### src/rtl/reel_pixel_gen_if.sv
// reel_pixel_gen_if: timing/control inputs and pixel/status outputs of the reel pixel generator
interface reel_pixel_gen_if;
  logic [10:0] hcount;
  logic [9:0]  vcount;
  logic        active_video;
  logic        hsync_in;
  logic        vsync_in;
  logic        start;
  logic [2:0]  stop_req;
  logic [8:0]  stop_sym;
  logic [11:0] rgb;
  logic        hsync_out;
  logic        vsync_out;
  logic [2:0]  reel_done;
  logic        busy;
  modport master (
    output hcount, vcount, active_video, hsync_in, vsync_in, start, stop_req, stop_sym,
    input  rgb, hsync_out, vsync_out, reel_done, busy
  );
  modport slave (
    input  hcount, vcount, active_video, hsync_in, vsync_in, start, stop_req, stop_sym,
    output rgb, hsync_out, vsync_out, reel_done, busy
  );
endinterface

### src/rtl/reel_pixel_gen.sv
// reel_pixel_gen: three scrolling slot reels rendered over VGA timing, with per-reel spin/stop control
module reel_pixel_gen #(
  parameter int H_DISPLAY_START = 144,
  parameter int V_DISPLAY_START = 35,
  parameter int V_TICK_LINE     = 515,
  parameter int SPIN_SPEED      = 16
) (
  input logic             clk,
  input logic             reset_n,
  reel_pixel_gen_if.slave bus
);
  typedef enum logic [1:0] {IDLE, SPINNING, STOPPING, STOPPED} state_t;
  localparam logic [9:0] STEP = 10'(SPIN_SPEED);
  localparam logic [11:0] PAL [8] = '{12'hF00, 12'h0F0, 12'h00F, 12'hFF0,
                                      12'h0FF, 12'hF0F, 12'hFFF, 12'hF80};
  state_t      r_state [3];
  state_t      w_state_nx [3];
  logic [9:0]  r_offset [3];
  logic [9:0]  w_offset_nx [3];
  logic [9:0]  r_target [3];
  logic [9:0]  w_target_nx [3];
  logic [2:0]  r_done, w_done;
  logic        w_tick, w_busy;
  logic [10:0] w_x;
  logic [9:0]  w_y, w_ry, w_strip;
  logic        w_hit;
  logic [1:0]  w_idx;
  logic [6:0]  w_rx;
  logic        r_hit, r_av;
  logic [6:0]  r_rx;
  logic [9:0]  r_strip;
  logic [1:0]  r_hs, r_vs;
  logic [11:0] r_rgb, w_rgb;
  logic [2:0]  w_sym;
  logic [6:0]  w_cy;
  assign w_tick = bus.hcount == 11'd0 && bus.vcount == 10'(V_TICK_LINE);
  // any reel still in motion blocks a new start
  always_comb begin
    w_busy = 1'b0;
    for (int k = 0; k < 3; k++) w_busy = w_busy | r_state[k] == SPINNING | r_state[k] == STOPPING;
  end
  // per-reel next state: positions only move on the frame tick, inside vertical blank
  always_comb begin
    for (int k = 0; k < 3; k++) begin
      w_state_nx[k]  = r_state[k];
      w_offset_nx[k] = r_offset[k];
      w_target_nx[k] = r_target[k];
      w_done[k]      = 1'b0;
      case (r_state[k])
        IDLE, STOPPED: if (bus.start && !w_busy) w_state_nx[k] = SPINNING;
        SPINNING: begin
          if (w_tick) w_offset_nx[k] = r_offset[k] + STEP;
          if (bus.stop_req[k]) begin
            w_state_nx[k]  = STOPPING;
            w_target_nx[k] = {3'(bus.stop_sym[3*k +: 3] - 3'd1), 7'd0};
          end
        end
        STOPPING: if (w_tick) begin
          if (r_offset[k] == r_target[k]) begin
            w_state_nx[k] = STOPPED;
            w_done[k]     = 1'b1;
          end else w_offset_nx[k] = r_offset[k] + STEP;
        end
        default: ;
      endcase
    end
  end
  // reel state registers
  always_ff @(posedge clk or negedge reset_n) begin
    if (!reset_n) begin
      for (int k = 0; k < 3; k++) begin
        r_state[k]  <= IDLE;
        r_offset[k] <= '0;
        r_target[k] <= '0;
      end
      r_done <= '0;
    end else begin
      r_state  <= w_state_nx;
      r_offset <= w_offset_nx;
      r_target <= w_target_nx;
      r_done   <= w_done;
    end
  end
  assign w_x  = bus.hcount - 11'(H_DISPLAY_START);
  assign w_y  = bus.vcount - 10'(V_DISPLAY_START);
  assign w_ry = w_y - 10'd48;
  // window hit test; coordinates left of/above the display wrap to large values and miss
  always_comb begin
    w_hit = 1'b0;
    w_idx = 2'd0;
    w_rx  = 7'd0;
    for (int k = 0; k < 3; k++)
      if (w_x >= 11'(64 + 192 * k) && w_x <= 11'(191 + 192 * k)) begin
        w_hit = w_y >= 10'd48 && w_y <= 10'd431;
        w_idx = 2'(k);
        w_rx  = 7'(w_x - 11'(64 + 192 * k));
      end
  end
  assign w_strip = w_ry + r_offset[w_idx];
  assign w_sym   = r_strip[9:7];
  assign w_cy    = r_strip[6:0];
  assign w_rgb   = !r_av ? 12'h000 : !r_hit ? 12'h002 :
                   (r_rx >= 7'd16 && r_rx <= 7'd111 && w_cy >= 7'd16 && w_cy <= 7'd111) ? PAL[w_sym] : 12'h888;
  // two-stage pixel pipeline with matching sync delay
  always_ff @(posedge clk or negedge reset_n) begin
    if (!reset_n) begin
      r_hit   <= 1'b0;
      r_av    <= 1'b0;
      r_rx    <= '0;
      r_strip <= '0;
      r_hs    <= 2'b11;
      r_vs    <= 2'b11;
      r_rgb   <= '0;
    end else begin
      r_hit   <= w_hit;
      r_av    <= bus.active_video;
      r_rx    <= w_rx;
      r_strip <= w_strip;
      r_hs    <= {r_hs[0], bus.hsync_in};
      r_vs    <= {r_vs[0], bus.vsync_in};
      r_rgb   <= w_rgb;
    end
  end
  assign bus.rgb       = r_rgb;
  assign bus.hsync_out = r_hs[1];
  assign bus.vsync_out = r_vs[1];
  assign bus.reel_done = r_done;
  assign bus.busy      = w_busy;
endmodule

### src/flat_wrapper.sv
// flat-port wrapper written by rule: the top's interface ports become plain ports
module reel_pixel_gen_flat 
#(
  parameter int H_DISPLAY_START = 144,
  parameter int V_DISPLAY_START = 35,
  parameter int V_TICK_LINE     = 515,
  parameter int SPIN_SPEED      = 16
)
  (clk, reset_n, bus_hcount, bus_vcount, bus_active_video, bus_hsync_in, bus_vsync_in, bus_start, bus_stop_req, bus_stop_sym, bus_rgb, bus_hsync_out, bus_vsync_out, bus_reel_done, bus_busy);
  reel_pixel_gen_if bus_i ();
  input logic clk;
  input logic reset_n;
  input wire logic [$bits(bus_i.hcount)-1:0] bus_hcount;
  input wire logic [$bits(bus_i.vcount)-1:0] bus_vcount;
  input wire logic [$bits(bus_i.active_video)-1:0] bus_active_video;
  input wire logic [$bits(bus_i.hsync_in)-1:0] bus_hsync_in;
  input wire logic [$bits(bus_i.vsync_in)-1:0] bus_vsync_in;
  input wire logic [$bits(bus_i.start)-1:0] bus_start;
  input wire logic [$bits(bus_i.stop_req)-1:0] bus_stop_req;
  input wire logic [$bits(bus_i.stop_sym)-1:0] bus_stop_sym;
  output wire logic [$bits(bus_i.rgb)-1:0] bus_rgb;
  output wire logic [$bits(bus_i.hsync_out)-1:0] bus_hsync_out;
  output wire logic [$bits(bus_i.vsync_out)-1:0] bus_vsync_out;
  output wire logic [$bits(bus_i.reel_done)-1:0] bus_reel_done;
  output wire logic [$bits(bus_i.busy)-1:0] bus_busy;
  assign bus_i.hcount = bus_hcount;
  assign bus_i.vcount = bus_vcount;
  assign bus_i.active_video = bus_active_video;
  assign bus_i.hsync_in = bus_hsync_in;
  assign bus_i.vsync_in = bus_vsync_in;
  assign bus_i.start = bus_start;
  assign bus_i.stop_req = bus_stop_req;
  assign bus_i.stop_sym = bus_stop_sym;
  assign bus_rgb = bus_i.rgb;
  assign bus_hsync_out = bus_i.hsync_out;
  assign bus_vsync_out = bus_i.vsync_out;
  assign bus_reel_done = bus_i.reel_done;
  assign bus_busy = bus_i.busy;
  reel_pixel_gen #(.H_DISPLAY_START(H_DISPLAY_START), .V_DISPLAY_START(V_DISPLAY_START), .V_TICK_LINE(V_TICK_LINE), .SPIN_SPEED(SPIN_SPEED)) u_core (.clk(clk), .reset_n(reset_n), .bus(bus_i));
endmodule
### config.mk
export PLATFORM = ihp-sg13g2
export DESIGN_NAME = reel_pixel_gen_flat
export DESIGN_NICKNAME = d
export VERILOG_FILES = /design/src/rtl/reel_pixel_gen_if.sv /design/src/rtl/reel_pixel_gen.sv /design/src/flat_wrapper.sv
export SDC_FILE = /design/constraint.sdc
export NUM_CORES = 1
export LEC_CHECK = 0
export BUFFER_PORTS_ARGS = -buffer_cell sg13g2_buf_2
export CAP_MARGIN = 20
export CORE_MARGIN = 25
export CORE_UTILIZATION = 35
export CTS_CLUSTER_DIAMETER = 120
export DETAILED_ROUTE_END_ITERATION = 16
export PLACE_DENSITY_LB_ADDON = 0.15
export SLEW_MARGIN = 20
export SYNTH_ARGS = -nofsm -noshare
export SYNTH_HDL_FRONTEND = slang
export SYNTH_SLANG_ARGS = --single-unit
### constraint.sdc
create_clock -name clk -period 1.62 [get_ports clk]
set_input_delay 0.081 -clock clk [delete_from_list [all_inputs] [get_ports clk]]
set_output_delay 0.081 -clock clk [all_outputs]
set_load 0.05 [all_outputs]
==> results.md <==
Run status:
- The run finished, with violations left.
- The checks that failed: fanout limit.

Power:
- The worst voltage drop across the vdd grid is around 0.0054 V.
- For this design the static power due to leakage is 581 nW.
- The total power per unit cell area is ~480 nW/um2.

Yosys:
- The post-synthesis net count is just under 400.
- By area the synthesized netlist is led by dfrbpq_1, xnor2_1, nand2_1, o21ai_1, nor2_1.
- Summed over its instances, the top area cell type makes up slightly below 50% of the synthesized netlist area.
- The cell type contributing the most total cell area after synthesis is dfrbpq_1.
- The cell count after synthesis came out at ~350.
- A synthesized cell averages between 15 and 20 um2.
- The part of the Yosys area used for sequential elements is 48.9%.
- For this run, the number of Yosys warnings is 1.
- The cell area that synthesis handed to floorplanning was between 5000 and 6000 um2.
- The count of different cell masters after synthesis is 29.
- The synthesis-stage register bit count is between 50 and 60.
- The most used flip-flop cell after synthesis is dfrbpq_1.

Clock network:
- In this run the clock root is driven by a buf_4.
- Counting every sink on the clock net gives 58.
- The maximum buffer depth of the clock tree is 2.
- The total clock buffers created by CTS is 17.
- The clock tree from TritonCTS is built.
- Clock-pin slew was measured on the worst setup and hold paths at 0.03 ns.
- The clock reaches the later pin of the worst-skew pair after about 0.33 ns.
- The number of H-tree branching levels is 4.

Worst setup path:
- The worst reg-to-reg setup slack is 0.32 ns.
- The startpoint identified for the worst register-to-register timing path is u_core.r_offset[27]$_DFFE_PN0P_.
- The worst setup path is captured at a register.
- Data on the critical path arrives at its endpoint at 1.64 ns.
- The capturing instance or port of the critical path is u_core.r_offset[29]$_DFFE_PN0P_.
- The end of the worst register-to-register path is u_core.r_offset[29]$_DFFE_PN0P_.
- The critical path required time is roughly 1.8 ns.
- The signal on the critical path passes through dlygate4sd3_1, buf_2, nand3b_1, nor2b_1, nand4_1, buf_1, a21oi_1, nand3_1, nor2_2, nand3_1, xnor2_1.
- The class of the most critical setup path is input pin to register.
- In this design, the stage delay of the slowest critical-path cell is ~0.34 ns.
- The biggest fanout along the worst timing path is 3.
- The slowest stage of the critical path is the dlygate4sd3_1 cell.
- The critical path starts at bus_vcount[9].
- The kind of start point of the critical path is an input pin.
- Counting cells, the worst reg-to-reg path comes to 8.
- The most prevalent standard cell on the critical path is nand3_1.

STA:
- Summed over all failing endpoints, the final setup total negative slack is 0 ns.
- The final number of max-transition violations is 0.
- The final critical path takes up between 80% and 90% of the cycle.
- The final count of hold timing violations came to 0.
- Static timing analysis puts the maximum clock frequency at 696 MHz.
- The worst slack on hold paths is 0.0125 ns.
- The smallest clock period supported by the final layout is computed as 1.44 ns.
- Measured against its own limit, the worst slew margin works out to 84.6%.
- The max-fanout violation count is 1.
- The number of setup violations in the final report is 0.
- The final setup skew is ~0.0055 ns.
- The slew of the pin with the lowest slew margin is 0.387 ns.
- Setup repair after global routing left no endpoint under its margin.

Floorplanning:
- The full die area is ~32000 um2.
- For this configuration, the core starts out at a cell density of 36.3%.
- The die extent in x is around 180 um.
- The floorplan step defined a core boundary enclosing 16000 um2.
- The die outline height is ~180 um.
- The flow inserted 0 tap cells.
- During I/O placement, the number of pins put on the boundary was 57.
- The number of cell rows is 33.

Cells and area:
- The antenna diode instance count is 0.
- Cells with a size suffix above 1 make up 17.3% of the layout.
- The final standard cell utilization of the core is between 40% and 50%.
- The filler cells instantiated in the layout total approximately 1000.
- The area of the multi-input gates is approximately 2800 um2.
- Summing all flip-flop and latch instances after layout gives 2840 um2.
- The final net count is about 500.
- The synthesis-to-layout area growth is 24.3%.

Place:
- The final estimated routing congestion in global placement is 0.513.
- The estimated wirelength of the detail-placed design is 8.73 mm.
- In this run the tool buffered the top-level ports with 56 buffer cells.

Worst hold path:
- In this run the worst hold path is classified as input pin to register.

Route:
- Summing over every cut layer, the via total after detailed routing is approximately 2600.
- The routed design has between 10 and 15 mm of wire.
- The remaining antenna violation count is 0.
- Before antenna repair, the detailed router went through 4 iterations.
- After the first detailed-routing iteration, the DRC count stood at around 70.
- The ratio of routed vias to standard cells is between 5 and 6.
- In the routed design, unresolved DRC markers number 0.
- After detailed routing, the average wire length per cell comes to ~23 um.

GRT:
- The global-route wire length before repair is approximately 18 mm.
- The maximum number of pins on one net before global-route repair is 17.
- The initial antenna violation count came to 0.
- Summed over all layers, the global routing overflow is 0.
- The via count of the first global-routing pass is between 2000 and 3000.
- The total global routing track utilization is between 4 and 5%.

Run:
- The tool flagged a number of max-cap violations equal to 0.
## cell type report
class                           instances  area share [%]
Timing Repair Buffer                  110            14.8
Multi-Input combinational cell        268            38.4
Sequential cell                        58            39.3
Inverter                               21            1.58
Clock buffer                           17            5.43
Clock inverter                          6           0.452
## cell families after synthesis
logic type	share of synthesized area [%]
compound gates	8.43
simple gates	24.4
flops	48.9
buf+inv	3.37
xor+xnor	13.0
mux	1.87
## report_power, final
part           switching (W)  internal [W]  total [W]
sequential         0.0000202       0.00197    0.00199
clock               0.000419      0.000753    0.00117
combinational       0.000144      0.000140   0.000284
## worst min-delay path by stage
stage	start	to	slack [ns]	cells after the start
floorplan	bus_active_video	u_core.r_av$_DFF_PN0_	0.11	0
global placement	bus_active_video	u_core.r_av$_DFF_PN0_	0.17	1
detailed placement	bus_active_video	u_core.r_av$_DFF_PN0_	0.17	1
CTS	bus_hcount[4]	u_core.r_rx[5]$_DFF_PN0_	0.00006	3
global route	bus_hcount[4]	u_core.r_rx[5]$_DFF_PN0_	0.0007	3
finish	bus_hcount[4]	u_core.r_rx[5]$_DFF_PN0_	0.01	3
## worst max-delay path, delay by kind of cell
kind / cells / cell delay [ns]
simple gates: 6 / 0.75
buf+inv: 3 / 0.56
compound gates: 1 / 0.16
xor+xnor: 1 / 0.10
## synthesized netlist by cell type (4+ instances only)
cell      number
dfrbpq_1      58
nand2_1       38
xnor2_1       37
nor2_1        31
o21ai_1       30
inv_1         21
nand3_1       20
xor2_1        15
nor3_1        14
a21oi_1       13
and2_1         9
nor2b_1        9
nand4_1        8
mux2_1         6
nand2b_1       6
nor4_1         6
buf_1          5
a22oi_1        4
and3_1         4
nand3b_1       4
## registers in the layout, summed over array words and instances (netlist names)
signal	flops
u_core.bus.reel_done	3
u_core.bus.rgb	7
u_core.r_av	1
u_core.r_hit	1
u_core.r_hs	2
u_core.r_offset	18
u_core.r_rx	3
u_core.r_state	6
u_core.r_strip	6
u_core.r_target	9
u_core.r_vs	2
## layout by cell type, fill, tap and decap left out, drive strengths merged
master	netlist	final
buf	6	109
dfrbpq	58	58
nand2	39	39
xnor2	37	37
nor2	31	31
o21ai	30	30
inv	21	27
nand3	20	20
dlygate4sd3	0	18
xor2	15	15
nor3	14	14
a21oi	13	13
nor2b	9	9
and2	9	9
nand4	8	8
nor4	8	8
nand2b	6	6
mux2	6	6
or2	5	5
and3	4	4
a22oi	4	4
nand3b	4	4
a221oi	3	3
or4	1	1
a21o	1	1
and4	1	1
## metal layers
layer   up-vias  GRT usage (%)  routed length (um)
Metal5        -              0                   0
Metal1     1495              -                   -
Metal3       24           7.40                4350
Metal4        0              0                  78
Metal2     1110           12.9                6490
## per-stage QoR
stage	power (W)	std cells	area [um2]	setup WS (ns)
CTS	0.00348	478	7190	0.0884
finish	0.00345	480	7220	0.183
global route	0.00358	480	7220	0.0373
detailed placement	0.00227	438	6490	-0.0568
floorplan	0.00216	353	5810	0.234
global placement	0.00226	438	6490	-0.0858
## timing repair
| action | in CTS | in global routing |
|---|---|---|
| hold buffers | 17 | 1 |
| hold endpoints to repair | 16 | 2 |
| setup buffers | 0 | 1 |
| setup endpoints to repair | 0 | 2 |
| gates resized for setup | 0 | 1 |
Note: power is estimated with default switching activity, not from simulation.
